## config.mk

```make
export PLATFORM = asap7
export DESIGN_NAME = led_pwm_driver
export DESIGN_NICKNAME = d
export VERILOG_FILES = /design/src/rtl/led_pkg.sv /design/src/rtl/led_pwm_timebase.sv /design/src/rtl/led_pwm_driver.sv
export SDC_FILE = /design/constraint.sdc
export NUM_CORES = 1
export LEC_CHECK = 0
export ABC_AREA = 1
export BUFFER_PORTS_ARGS = -buffer_cell BUFx2_ASAP7_75t_R
export CAP_MARGIN = 15
export CORE_AREA = 1.5 1.5 12.6 12.8
export CORNER = TC
export DETAILED_ROUTE_END_ITERATION = 12
export DIE_AREA = 0 0 14.1 14.3
export HOLD_SLACK_MARGIN = 10.0
export PLACE_DENSITY = 0.72
export RECOVER_POWER = 25
export SYNTH_ARGS = -nofsm -noshare
export SYNTH_HDL_FRONTEND = slang
export SYNTH_SLANG_ARGS = --single-unit
```

## constraint.sdc

```tcl
# times in ps, capacitances in fF
create_clock -name clk -period 890 [get_ports clk]
set_clock_uncertainty 5 [all_clocks]
set_input_delay 178 -clock clk [delete_from_list [all_inputs] [get_ports clk]]
set_output_delay 178 -clock clk [all_outputs]
set_load 2 [all_outputs]
```

## src/rtl/led_pkg.sv

```systemverilog
// led_pkg: shared constants for the LED PWM controller.
//   LED_ADDR_*      word register indices on the I/O bus
//   LED_PERIOD_RST  reset value of the BLINK_PERIOD register
package led_pkg;

  localparam logic [1:0] LED_ADDR_ON     = 2'd0;
  localparam logic [1:0] LED_ADDR_BLINK  = 2'd1;
  localparam logic [1:0] LED_ADDR_DUTY   = 2'd2;
  localparam logic [1:0] LED_ADDR_PERIOD = 2'd3;

  localparam int LED_PERIOD_RST = 63;

endpackage

```

## src/rtl/led_pwm_timebase.sv

```systemverilog
// led_pwm_timebase: prescaler plus free-running PWM counter.
// Ports:
//   clk, resetn  clock and asynchronous active-low reset
//   pwm_cnt      current PWM position, 0 .. 2^PWM_BITS-1, wraps silently
//   tick         one-cycle pulse every PRESCALE clocks (constant 1 when PRESCALE=1)
//   frame_end    tick on the last PWM step of a frame
module led_pwm_timebase #(
  parameter int PRESCALE = 1,
  parameter int PWM_BITS = 8
) (
  input  logic                clk,
  input  logic                resetn,
  output logic [PWM_BITS-1:0] pwm_cnt,
  output logic                tick,
  output logic                frame_end
);

  // A one-bit prescaler is kept even for PRESCALE=1 so the width is never zero.
  localparam int PS_W = (PRESCALE > 1) ? $clog2(PRESCALE) : 1;
  localparam logic [PS_W-1:0] PS_MAX = PS_W'(PRESCALE - 1);

  logic [PS_W-1:0] pre_cnt;

  assign tick      = (pre_cnt == PS_MAX);
  assign frame_end = tick && (pwm_cnt == '1);

  always_ff @(posedge clk or negedge resetn) begin
    if (!resetn) begin
      pre_cnt <= '0;
      pwm_cnt <= '0;
    end else begin
      pre_cnt <= tick ? '0 : pre_cnt + 1'b1;
      if (tick) pwm_cnt <= pwm_cnt + 1'b1;
    end
  end

endmodule

```

## src/rtl/led_pwm_driver.sv

```systemverilog
// led_pwm_driver: memory-mapped LED controller with global PWM brightness,
// per-LED blink and a programmable blink period.
// Build option: define LED_FADE_EN to make the active duty step by one per
// frame toward the written DUTY instead of jumping to it.
// Ports:
//   clk, resetn  clock and asynchronous active-low reset
//   sel          block select; strobes are ignored while low
//   addr         word register index (0 ON, 1 BLINK, 2 DUTY, 3 BLINK_PERIOD)
//   rstrb        read strobe, accepted with no side effects
//   wstrb        write strobe
//   wdata        write data, upper unused bits ignored
//   rdata        combinational read data, zero when sel is low
//   LED          registered active-high LED pins
// Bus handshake: there is no stall; a write is accepted on every clk edge where
// sel && wstrb is high, and rdata is valid in the same cycle sel/addr are held.
module led_pwm_driver import led_pkg::*; #(
  parameter int NUM_LEDS   = 4,
  parameter int PWM_BITS   = 8,
  parameter int PRESCALE   = 1,
  parameter int BLINK_BITS = 16
) (
  input  logic                clk,
  input  logic                resetn,
  input  logic                sel,
  input  logic [1:0]          addr,
  input  logic                rstrb,
  input  logic                wstrb,
  input  logic [31:0]         wdata,
  output logic [31:0]         rdata,
  output logic [NUM_LEDS-1:0] LED
);

  logic [NUM_LEDS-1:0]   on_reg;
  logic [NUM_LEDS-1:0]   blink_reg;
  logic [PWM_BITS-1:0]   duty_shadow;
  logic [PWM_BITS-1:0]   duty_act;
  logic [BLINK_BITS-1:0] period_reg;
  logic [BLINK_BITS-1:0] blink_cnt;
  logic                  phase;

  logic [PWM_BITS-1:0]   pwm_cnt;
  logic                  tick;
  logic                  frame_end;
  logic                  wr;
  logic                  pwm_on;

  led_pwm_timebase #(
    .PRESCALE (PRESCALE),
    .PWM_BITS (PWM_BITS)
  ) u_timebase (
    .clk       (clk),
    .resetn    (resetn),
    .pwm_cnt   (pwm_cnt),
    .tick      (tick),
    .frame_end (frame_end)
  );

  assign wr = sel && wstrb;

  // Full duty is forced on so the default setting behaves like a plain latch.
  assign pwm_on = (duty_act == '1) ? 1'b1 : (pwm_cnt < duty_act);

  // Bus registers.
  always_ff @(posedge clk or negedge resetn) begin
    if (!resetn) begin
      on_reg      <= '0;
      blink_reg   <= '0;
      duty_shadow <= '1;
      period_reg  <= BLINK_BITS'(LED_PERIOD_RST);
    end else if (wr) begin
      case (addr)
        LED_ADDR_ON:     on_reg      <= wdata[NUM_LEDS-1:0];
        LED_ADDR_BLINK:  blink_reg   <= wdata[NUM_LEDS-1:0];
        LED_ADDR_DUTY:   duty_shadow <= wdata[PWM_BITS-1:0];
        default:         period_reg  <= wdata[BLINK_BITS-1:0];
      endcase
    end
  end

  // Active duty only changes at a frame boundary, so a frame is never cut
  // short. A DUTY write on the same edge is seen at the following boundary.
  always_ff @(posedge clk or negedge resetn) begin
    if (!resetn) begin
      duty_act <= '1;
    end else if (frame_end) begin
`ifdef LED_FADE_EN
      if (duty_act < duty_shadow)      duty_act <= duty_act + 1'b1;
      else if (duty_act > duty_shadow) duty_act <= duty_act - 1'b1;
`else
      duty_act <= duty_shadow;
`endif
    end
  end

  // Blink phase: toggles every BLINK_PERIOD+1 frames. A period write restarts
  // the sequence in the visible phase and wins over a coincident toggle.
  always_ff @(posedge clk or negedge resetn) begin
    if (!resetn) begin
      blink_cnt <= '0;
      phase     <= 1'b1;
    end else if (wr && (addr == LED_ADDR_PERIOD)) begin
      blink_cnt <= '0;
      phase     <= 1'b1;
    end else if (frame_end) begin
      if (blink_cnt == period_reg) begin
        blink_cnt <= '0;
        phase     <= ~phase;
      end else begin
        blink_cnt <= blink_cnt + 1'b1;
      end
    end
  end

  always_ff @(posedge clk or negedge resetn) begin
    if (!resetn) LED <= '0;
    else         LED <= on_reg & {NUM_LEDS{pwm_on}} & (~blink_reg | {NUM_LEDS{phase}});
  end

  always_comb begin
    rdata = '0;
    if (sel) begin
      case (addr)
        LED_ADDR_ON:    rdata = 32'(on_reg);
        LED_ADDR_BLINK: rdata = 32'(blink_reg);
        LED_ADDR_DUTY:  rdata = 32'(duty_shadow);
        default:        rdata = 32'(period_reg);
      endcase
    end
  end

  // Inputs that carry no state: the read strobe, tick, and unused wdata bits.
  logic unused;
  assign unused = &{1'b0, rstrb, tick, wdata};

endmodule
```

==> results.sh, run 1 <==
export IMPL_status="finished with violations"
export IMPL_violations="slew limit"
export IMPL_post_drt_wl_per_cell_um=1.66
export IMPL_whs_path_depth=1
export IMPL_start_util=0.491
export IMPL_row_count=41
export IMPL_synthDominantCellAreaShare=0.435
export IMPL_switchingPower_w=0.0000695
export IMPL_wl_um=1030
export IMPL_vias=3778
export IMPL_setup_violations_final=0
export IMPL_cap_violations=0
export IMPL_ys_types=33
export IMPL_async_reset_ff_frac=1.00
export IMPL_cts_root_buf="BUFx4"
export IMPL_cp_max_fo=12
export IMPL_synth_area_leaders="DFFASRHQNx1 43%, NOR2x1 8.3%, XOR2x2 7.2%, AO21x1 6.0%, NAND2x1 5.1%"
export IMPL_design_die_area_um2=202
export IMPL_cts_hold_buffers_added=0
export IMPL_holdCritStartpoint="blink_cnt[14]"
export IMPL_tightestPinTransition_ps=332
export IMPL_seqCellArea_um2=26.2
export IMPL_maxSlewViolCount=70
export IMPL_crit_chain="BUFx2 > INVx1 > NOR2x1 > AO32x1 > BUFx2"
export IMPL_synth_area_per_cell_um2=0.141
export IMPL_critPathCaptureType="output pin"
export IMPL_power_internal_w=0.000137
export IMPL_leakage_nw=46.1
export IMPL_cp_num_buf_inv=3
export IMPL_postCtsSetupBuffers=0
export IMPL_switching_share=0.336
export IMPL_cp_data_arrival_time_ps=371
export IMPL_seq_power_share=0.442
export IMPL_ys_ff_latch=69
export IMPL_ys_seq_area_frac=0.435
export IMPL_io_pins=75
export IMPL_clock_sinks=69
export IMPL_multi_input_area_um2=28.9
export IMPL_fin_crit_sh=0.623
export IMPL_cp_common_cell="BUFx2"
export IMPL_yosysMostFrequentCell="DFFASRHQNx1"
export IMPL_hold_viol=0
export IMPL_min_to="blink_cnt[14]"
export IMPL_r2r_setup_slack_ps=533
export IMPL_ctsHtreeMaxLevel=3
export IMPL_ir_worst_vdd_mv=1.43
export IMPL_nFillCells=682
export IMPL_finalCoreUtilization=0.557
export IMPL_clk_latency_ps=62
export IMPL_r2r_start="u_timebase.pwm_cnt[0]"
export IMPL_cp_start_kind="input pin"
export IMPL_worst_r2r_path_depth=8
export IMPL_fmax_ghz=1.80
export IMPL_slowest_delay_ps=56
export IMPL_rr_endpoint="blink_cnt[0]"
export IMPL_die_w_um=14.1
export IMPL_drive_gt1_frac=0.246
export IMPL_drtPass1Iterations=3
export IMPL_grt_max_degree=70
export IMPL_die_h_um=14.3
export IMPL_synth_cells=427
export IMPL_clockBufferDepth=2
export IMPL_grt_pass1_vias=3560
export IMPL_dp_hpwl_um=773
export IMPL_overflow=0
export IMPL_ant_nets=0
export IMPL_drt_vias_per_instance=6.10
export IMPL_coreArea_um2=123
export IMPL_cts_resized=0
export IMPL_critPathRequiredTime_ps=707
export IMPL_drc=0
export IMPL_port_buffers=41
export IMPL_tns_ps=0
export IMPL_grt_usage=0.0631
export IMPL_power_density_nw_per_um2=3030
export IMPL_ys_warn_count=1
export IMPL_syn_area_um2=60.2
export IMPL_numCtsBuffers=9
export IMPL_n_antenna_cell=0
export IMPL_min_path_type="flop to flop"
export IMPL_critPathSlowestCell="NOR2x1"
export IMPL_synthTopCellsByCount="69 x DFFASRHQNx1, 57 x NOR2x1, 56 x INVx1, 41 x AO21x1, 35 x NAND2x1"
export IMPL_cts_tree="built"
export IMPL_grt_pass1_wl_um=1670
export IMPL_cts_clk_slew_worst_paths_ps=22
export IMPL_gp_congestion=0.507
export IMPL_synth_flop_cell="DFFASRHQNx1"
export IMPL_area_growth_pct=13.5
export IMPL_path_class="input pin to output pin"
export IMPL_comb_power_share=0.258
export IMPL_rsz0062_at_grt="false"
export IMPL_nets=571
export IMPL_period_minus_slack_ps=554
export IMPL_drtIter0Drc=86
export IMPL_p_clk_frac=0.300
export IMPL_slew_headroom=-0.0389
export IMPL_critical_path_top_delay_family="buffers and inverters"
export IMPL_synth_top_area_cell="DFFASRHQNx1"
-- layer usage --
| metal | routed length (um) | part of all wire | track usage |
|---|---|---|---|
| M4 | 87 | 0.085 | 0.0218 |
| M3 | 506 | 0.49 | 0.123 |
| M6 | 0 | 0 | 0 |
| M7 | 0 | 0 | 0 |
| M5 | 46 | 0.045 | 0.0252 |
| M2 | 387 | 0.38 | 0.140 |
-- stage by stage --
step	hold WS [ps]	cell area, um^2	total power, W	std cells	worst slack (ps)
floorplan	55.3	63.8	0.000138	510	403
global placement	58.5	66.6	0.000146	603	334
detailed placement	59.6	66.6	0.000147	603	334
CTS	59.4	68.3	0.000208	619	334
global route	61.0	68.3	0.000215	619	325
finish	58.3	68.3	0.000207	619	336
-- power groups by stage --
stage	combinational (W)	clock, W	sequential [W]
floorplan	0.0000460	0	0.0000917
global placement	0.0000527	0	0.0000933
detailed placement	0.0000532	0	0.0000934
CTS	0.0000535	0.0000631	0.0000914
global route	0.0000564	0.0000660	0.0000923
finish	0.0000533	0.0000621	0.0000914
-- cells in the final DEF, fill, tap and decap left out, types with 3 or more instances in the layout --
| cell | count |
|---|---|
| NOR2x1 | 57 |
| OA21x2 | 16 |
| NAND2x1 | 35 |
| TIEHIx1 | 69 |
| OAI21x1 | 7 |
| INVx1 | 56 |
| AND3x1 | 3 |
| BUFx4 | 9 |
| NOR3x1 | 4 |
| AND2x2 | 13 |
| NAND3x1 | 6 |
| AO32x1 | 4 |
| INVx3 | 3 |
| TIELOx1 | 16 |
| AOI21x1 | 17 |
| XNOR2x2 | 6 |
| MAJx2 | 4 |
| AO21x1 | 41 |
| OR3x1 | 7 |
| DFFASRHQNx1 | 69 |
| OR2x2 | 4 |
| OAI22x1 | 9 |
| XOR2x2 | 27 |
| BUFx2 | 44 |
-- worst max path at each step --
| stage | from | end | slack, ps | depth (start not counted) |
|---|---|---|---|---|
| 6_report | sel | rdata[5] | 336 | 5 |
| 4_1_cts | sel | rdata[6] | 334 | 5 |
| 5_1_grt | sel | rdata[6] | 325 | 5 |
| 3_3_place_gp | sel | rdata[6] | 334 | 5 |
| 2_1_floorplan | addr[0] | rdata[6] | 403 | 5 |
| 3_5_place_dp | sel | rdata[5] | 334 | 5 |
-- logic make-up (layout without fill, tap and decap cells) --
logic type / count (synthesis) / count (layout) / synth area share
and+or+nand+nor: 136 / 136 / 0.215
AOI/OAI and AO/OA: 95 / 95 / 0.165
buffers and inverters: 87 / 114 / 0.0843
DFF: 69 / 69 / 0.435
xor gates and xnor gates: 34 / 34 / 0.0909
adders and majority gates: 4 / 4 / 0.00872
other: 2 / 85 / 0.00145
-- layout make-up --
class	count	area share
clock inverters	3	0.00320
tie cells	85	0.0544
multi-input cells	269	0.423
flip-flops and latches	69	0.383
well taps	82	0.0350
inverters	56	0.0359
repair buffers	42	0.0448
clock buffers	13	0.0211
-- worst reg2reg max path, delay by kind of cell, from the launching register on --
kind / cells / stage delay (ps)
AND/OR/NAND/NOR: 8 / 263
flip-flops: 1 / 83
(Power assumes the default switching activity.)
==> inputs of run 2 (changes only) <==
- clock period: 890 -> 529 ps (I/O delays scaled with it)
==> results.sh, run 2 (synthesis gave the netlist of run 1 again) <==
export IMPL_status="finished, final reports clean"
export IMPL_grt_pass1_vias=3696
export IMPL_final_cell_mix="69 x DFFASRHQNx1, 69 x TIEHIx1, 57 x NOR2x1"
export IMPL_start_util=0.491
export IMPL_die_h_um=14.3
export IMPL_rsz0062_at_grt="false"
export IMPL_grt_pass1_wl_um=1730
export IMPL_critical_path_top_delay_family="buffers and inverters"
export IMPL_wl_m4_um=92
export IMPL_drive_gt1_frac=0.249
export IMPL_fin_crit_sh=0.775
export IMPL_drc=0
export IMPL_area_growth_pct=14.1
export IMPL_dp_hpwl_um=801
export IMPL_ir_worst_vdd_mv=2.50
export IMPL_gp_congestion=0.526
export IMPL_holdCritStartpoint="wdata[8]"
export IMPL_slowest_delay_ps=56
export IMPL_ctsHtreeMaxLevel=3
export IMPL_slew_headroom=0.357
export IMPL_ant_nets=0
export IMPL_leakage_nw=46.7
export IMPL_port_buffers=41
export IMPL_grt_util_m2=0.144
export IMPL_cts_tree="built"
export IMPL_critPathSlowestCell="NOR2x1"
export IMPL_path_class="input pin to output pin"
export IMPL_coreArea_um2=123
export IMPL_maxSlewViolCount=0
export IMPL_r2r_setup_slack_ps=178
export IMPL_cts_hold_buffers_added=0
export IMPL_cts_root_buf="BUFx4"
export IMPL_die_w_um=14.1
export IMPL_tightestPinTransition_ps=206
export IMPL_fmax_ghz=2.44
export IMPL_cp_max_fo=12
export IMPL_grt_busiest_layer="M2"
export IMPL_hold_viol=0
export IMPL_wl_um=1040
export IMPL_m3_usage=0.128
export IMPL_period_minus_slack_ps=410
export IMPL_cp_data_arrival_time_ps=299
export IMPL_design_die_area_um2=202
export IMPL_row_count=41
export IMPL_wl_m3_um=511
export IMPL_drt_vias_per_instance=6.14
export IMPL_post_drt_wl_per_cell_um=1.67
export IMPL_min_to="period_reg[8]"
export IMPL_cp_depth=5
export IMPL_critPathRequiredTime_ps=418
export IMPL_cap_violations=0
export IMPL_nets=573
export IMPL_setup_violations_final=0
export IMPL_cts_clk_slew_worst_paths_ps=23
export IMPL_grt_max_degree=40
export IMPL_overflow=0
export IMPL_grt_usage=0.0653
export IMPL_whs_path_depth=2
export IMPL_clk_latency_ps=63
export IMPL_m4_usage=0.0186
export IMPL_rr_endpoint="blink_cnt[0]"
export IMPL_m2Wirelength_um=379
export IMPL_cp_start_kind="input pin"
export IMPL_io_pins=75
export IMPL_clockBufferDepth=2
export IMPL_drtPass1Iterations=2
export IMPL_critPathCaptureType="output pin"
export IMPL_postCtsSetupBuffers=0
export IMPL_r2r_start="blink_cnt[6]"
export IMPL_finalCoreUtilization=0.560
export IMPL_cts_resized=0
export IMPL_crit_chain="BUFx2 > INVx1 > NOR2x1 > AO32x1 > BUFx2"
export IMPL_numCtsBuffers=9
export IMPL_cp_common_cell="BUFx2"
export IMPL_clock_sinks=69
export IMPL_vias=3815
export IMPL_drtIter0Drc=79
export IMPL_n_antenna_cell=0
export IMPL_min_path_type="input pin to flop"
export IMPL_tns_ps=0
export IMPL_cp_num_buf_inv=3
export IMPL_worst_r2r_path_depth=8
export IMPL_power_density_nw_per_um2=5200
-- run 2: layout make-up --
class                      instances  area (um^2)
clock buffer                      12         1.50
clock inverter                     4        0.335
fill                             693         53.9
inverter                          56         2.45
multi-input combinational        269         28.9
sequential                        69         26.2
tap                               82         2.39
tie                               85         3.72
timing repair buffer              44         3.25
-- run 2: worst max-delay path by stage --
stage,startpoint,endpoint,slack (ps)
after detailed placement,sel,rdata[5],118
after floorplan,addr[0],rdata[6],187
after global placement,sel,rdata[6],119
after global routing,sel,rdata[6],108
after CTS,sel,rdata[6],117
final,sel,rdata[5],119
-- run 2: power by group --
part / switching, W / leakage [nW] / total, W / internal, W
clock network: 0.0000576 / 2.31 / 0.000114 / 0.0000561
registers: 0.0000183 / 11.3 / 0.000153 / 0.000135
logic: 0.0000448 / 33.1 / 0.0000901 / 0.0000453
-- run 2: per-stage QoR --
stage               instances  area, um^2  power, W  setup slack [ps]  hold WS, ps
finish                    621        68.7  0.000357               119         56.5
global route              621        68.7  0.000370               108         52.9
CTS                       621        68.7  0.000359               117         54.9
detailed placement        605        66.8  0.000247               118         57.6
global placement          605        66.8  0.000246               119         58.8
floorplan                 510        63.8  0.000232               187         55.3
-- run 2: metal layers --
metal,vias up,share of wire
M1,1467,-
M7,-,0
M6,0,0
M3,200,0.49
M2,2099,0.37
M5,0,0.051
M4,49,0.089
==> inputs of run 3 (changes only) <==
- clock period: 529 -> 427 ps (I/O delays scaled with it)
==> results.sh, run 3 (synthesis gave the netlist of run 1 again) <==
export IMPL_ant_nets=0
export IMPL_postCtsSetupBuffers=0
export IMPL_cp_common_cell="BUFx2"
export IMPL_clk_latency_ps=63
export IMPL_rsz0062_at_grt="false"
export IMPL_cp_start_kind="input pin"
export IMPL_port_buffers=41
export IMPL_fmax_ghz=2.74
export IMPL_maxSlewViolCount=0
export IMPL_drc=0
export IMPL_cts_resized=0
export IMPL_switchingPower_w=0.000146
export IMPL_path_class="input pin to output pin"
export IMPL_grt_pass1_wl_um=1720
export IMPL_dpl_instance_area_um2=67.1
export IMPL_critPathRequiredTime_ps=337
export IMPL_switching_share=0.337
export IMPL_comb_power_share=0.258
export IMPL_fin_crit_sh=0.855
export IMPL_nets=576
export IMPL_nFillCells=670
export IMPL_die_h_um=14.3
export IMPL_design_die_area_um2=202
export IMPL_seq_power_share=0.441
export IMPL_clock_sinks=69
export IMPL_grt_max_degree=32
export IMPL_critPathCaptureType="output pin"
export IMPL_cp_depth=5
export IMPL_cts_tree="built"
export IMPL_multi_input_area_um2=28.9
export IMPL_drt_vias_per_instance=6.06
export IMPL_start_util=0.491
export IMPL_power_density_nw_per_um2=6280
export IMPL_n_antenna_cell=0
export IMPL_tns_ps=0
export IMPL_leakage_nw=46.9
export IMPL_stdcell_area_um2=68.7
export IMPL_coreArea_um2=123
export IMPL_period_minus_slack_ps=365
export IMPL_row_count=41
export IMPL_die_w_um=14.1
export IMPL_setup_violations_final=0
export IMPL_wl_um=1040
export IMPL_numCtsBuffers=9
export IMPL_final_cell_mix="69 x DFFASRHQNx1, 69 x TIEHIx1, 57 x NOR2x1"
export IMPL_overflow=0
export IMPL_drtPass1Iterations=3
export IMPL_hold_viol=0
export IMPL_critPathSlowestCell="NOR2x1"
export IMPL_drtIter0Drc=79
export IMPL_grt_usage=0.0656
export IMPL_status="finished, final reports clean"
export IMPL_ctsHtreeMaxLevel=3
export IMPL_seqCellArea_um2=26.2
export IMPL_cp_data_arrival_time_ps=275
export IMPL_p_clk_frac=0.301
export IMPL_dp_hpwl_um=820
export IMPL_whs_path_depth=2
export IMPL_tightestPinTransition_ps=157
export IMPL_gp_congestion=0.515
export IMPL_cts_hold_buffers_added=0
export IMPL_grt_pass1_vias=3573
export IMPL_vias=3783
export IMPL_cts_clk_slew_worst_paths_ps=21
export IMPL_ir_worst_vdd_mv=3.15
export IMPL_slowest_delay_ps=54
export IMPL_clockBufferDepth=2
export IMPL_power_internal_w=0.000286
export IMPL_critical_path_top_delay_family="buffers and inverters"
export IMPL_min_path_type="input pin to flop"
export IMPL_area_growth_pct=14.2
export IMPL_worst_r2r_path_depth=8
export IMPL_cap_violations=0
export IMPL_drive_gt1_frac=0.253
export IMPL_cts_root_buf="BUFx4"
export IMPL_crit_chain="BUFx2 > INVx1 > NOR2x1 > AO32x1 > BUFx2"
export IMPL_slew_headroom=0.508
export IMPL_io_pins=75
export IMPL_cp_max_fo=12
export IMPL_post_drt_wl_per_cell_um=1.67
export IMPL_cp_num_buf_inv=3
[run 3: cell count changes in the layout (fill, tap and decap cells not counted), sizes merged]
cell,delta
INV,-1
BUF,+4
[run 3: final cells by class]
type / count / area share
timing repair buffer: 47 / 0.0509
multi-input combinational: 269 / 0.420
tie: 85 / 0.0541
clock inverter: 3 / 0.00318
sequential: 69 / 0.381
clock buffer: 13 / 0.0210
inverter: 56 / 0.0356
tap: 82 / 0.0348
[run 3: final timing paths]
| kind | from | endpoint | slack (ps) |
|---|---|---|---|
| setup / recovery | sel | rdata[6] | 62 |
| hold / removal | wdata[11] | period_reg[11] | 37 |
| setup reg to reg | u_timebase.pwm_cnt[0] | blink_cnt[14] | 92 |
| hold reg to reg | blink_cnt[10] | blink_cnt[10] | 58 |
| max in group asynchronous | resetn | period_reg[1] | 212 |
| min in group asynchronous | resetn | LED[1] | 37 |
[run 3: stage by stage]
stage / setup slack [ps] / power (W) / hold WS [ps] / util / cells
detailed placement: 55.3 / 0.000306 / 58.6 / 0.548 / 608
floorplan: 124 / 0.000287 / 53.7 / - / 510
global route: 48.0 / 0.000448 / 31.9 / 0.561 / 624
finish: 61.9 / 0.000432 / 36.9 / 0.561 / 624
CTS: 57.6 / 0.000434 / 35.5 / 0.561 / 624
global placement: 57.7 / 0.000305 / 58.8 / 0.548 / 608
[run 3: power groups by stage]
stage	clock network, W	registers, W	logic [W]
floorplan	0	0.000191	0.0000959
global placement	0	0.000194	0.000111
detailed placement	0	0.000195	0.000112
CTS	0.000132	0.000190	0.000112
global route	0.000137	0.000192	0.000119
finish	0.000130	0.000190	0.000111
[run 3: metal layers]
metal / part of all wire / up-vias / routed length, um / global-route usage
M1: - / 1473 / - / -
M2: 0.37 / 2087 / 383 / 0.144
M3: 0.51 / 174 / 529 / 0.130
M4: 0.075 / 49 / 78 / 0.0218
M5: 0.046 / 0 / 48 / 0.0258
M6: 0 / 0 / 0 / 0
M7: 0 / - / 0 / 0
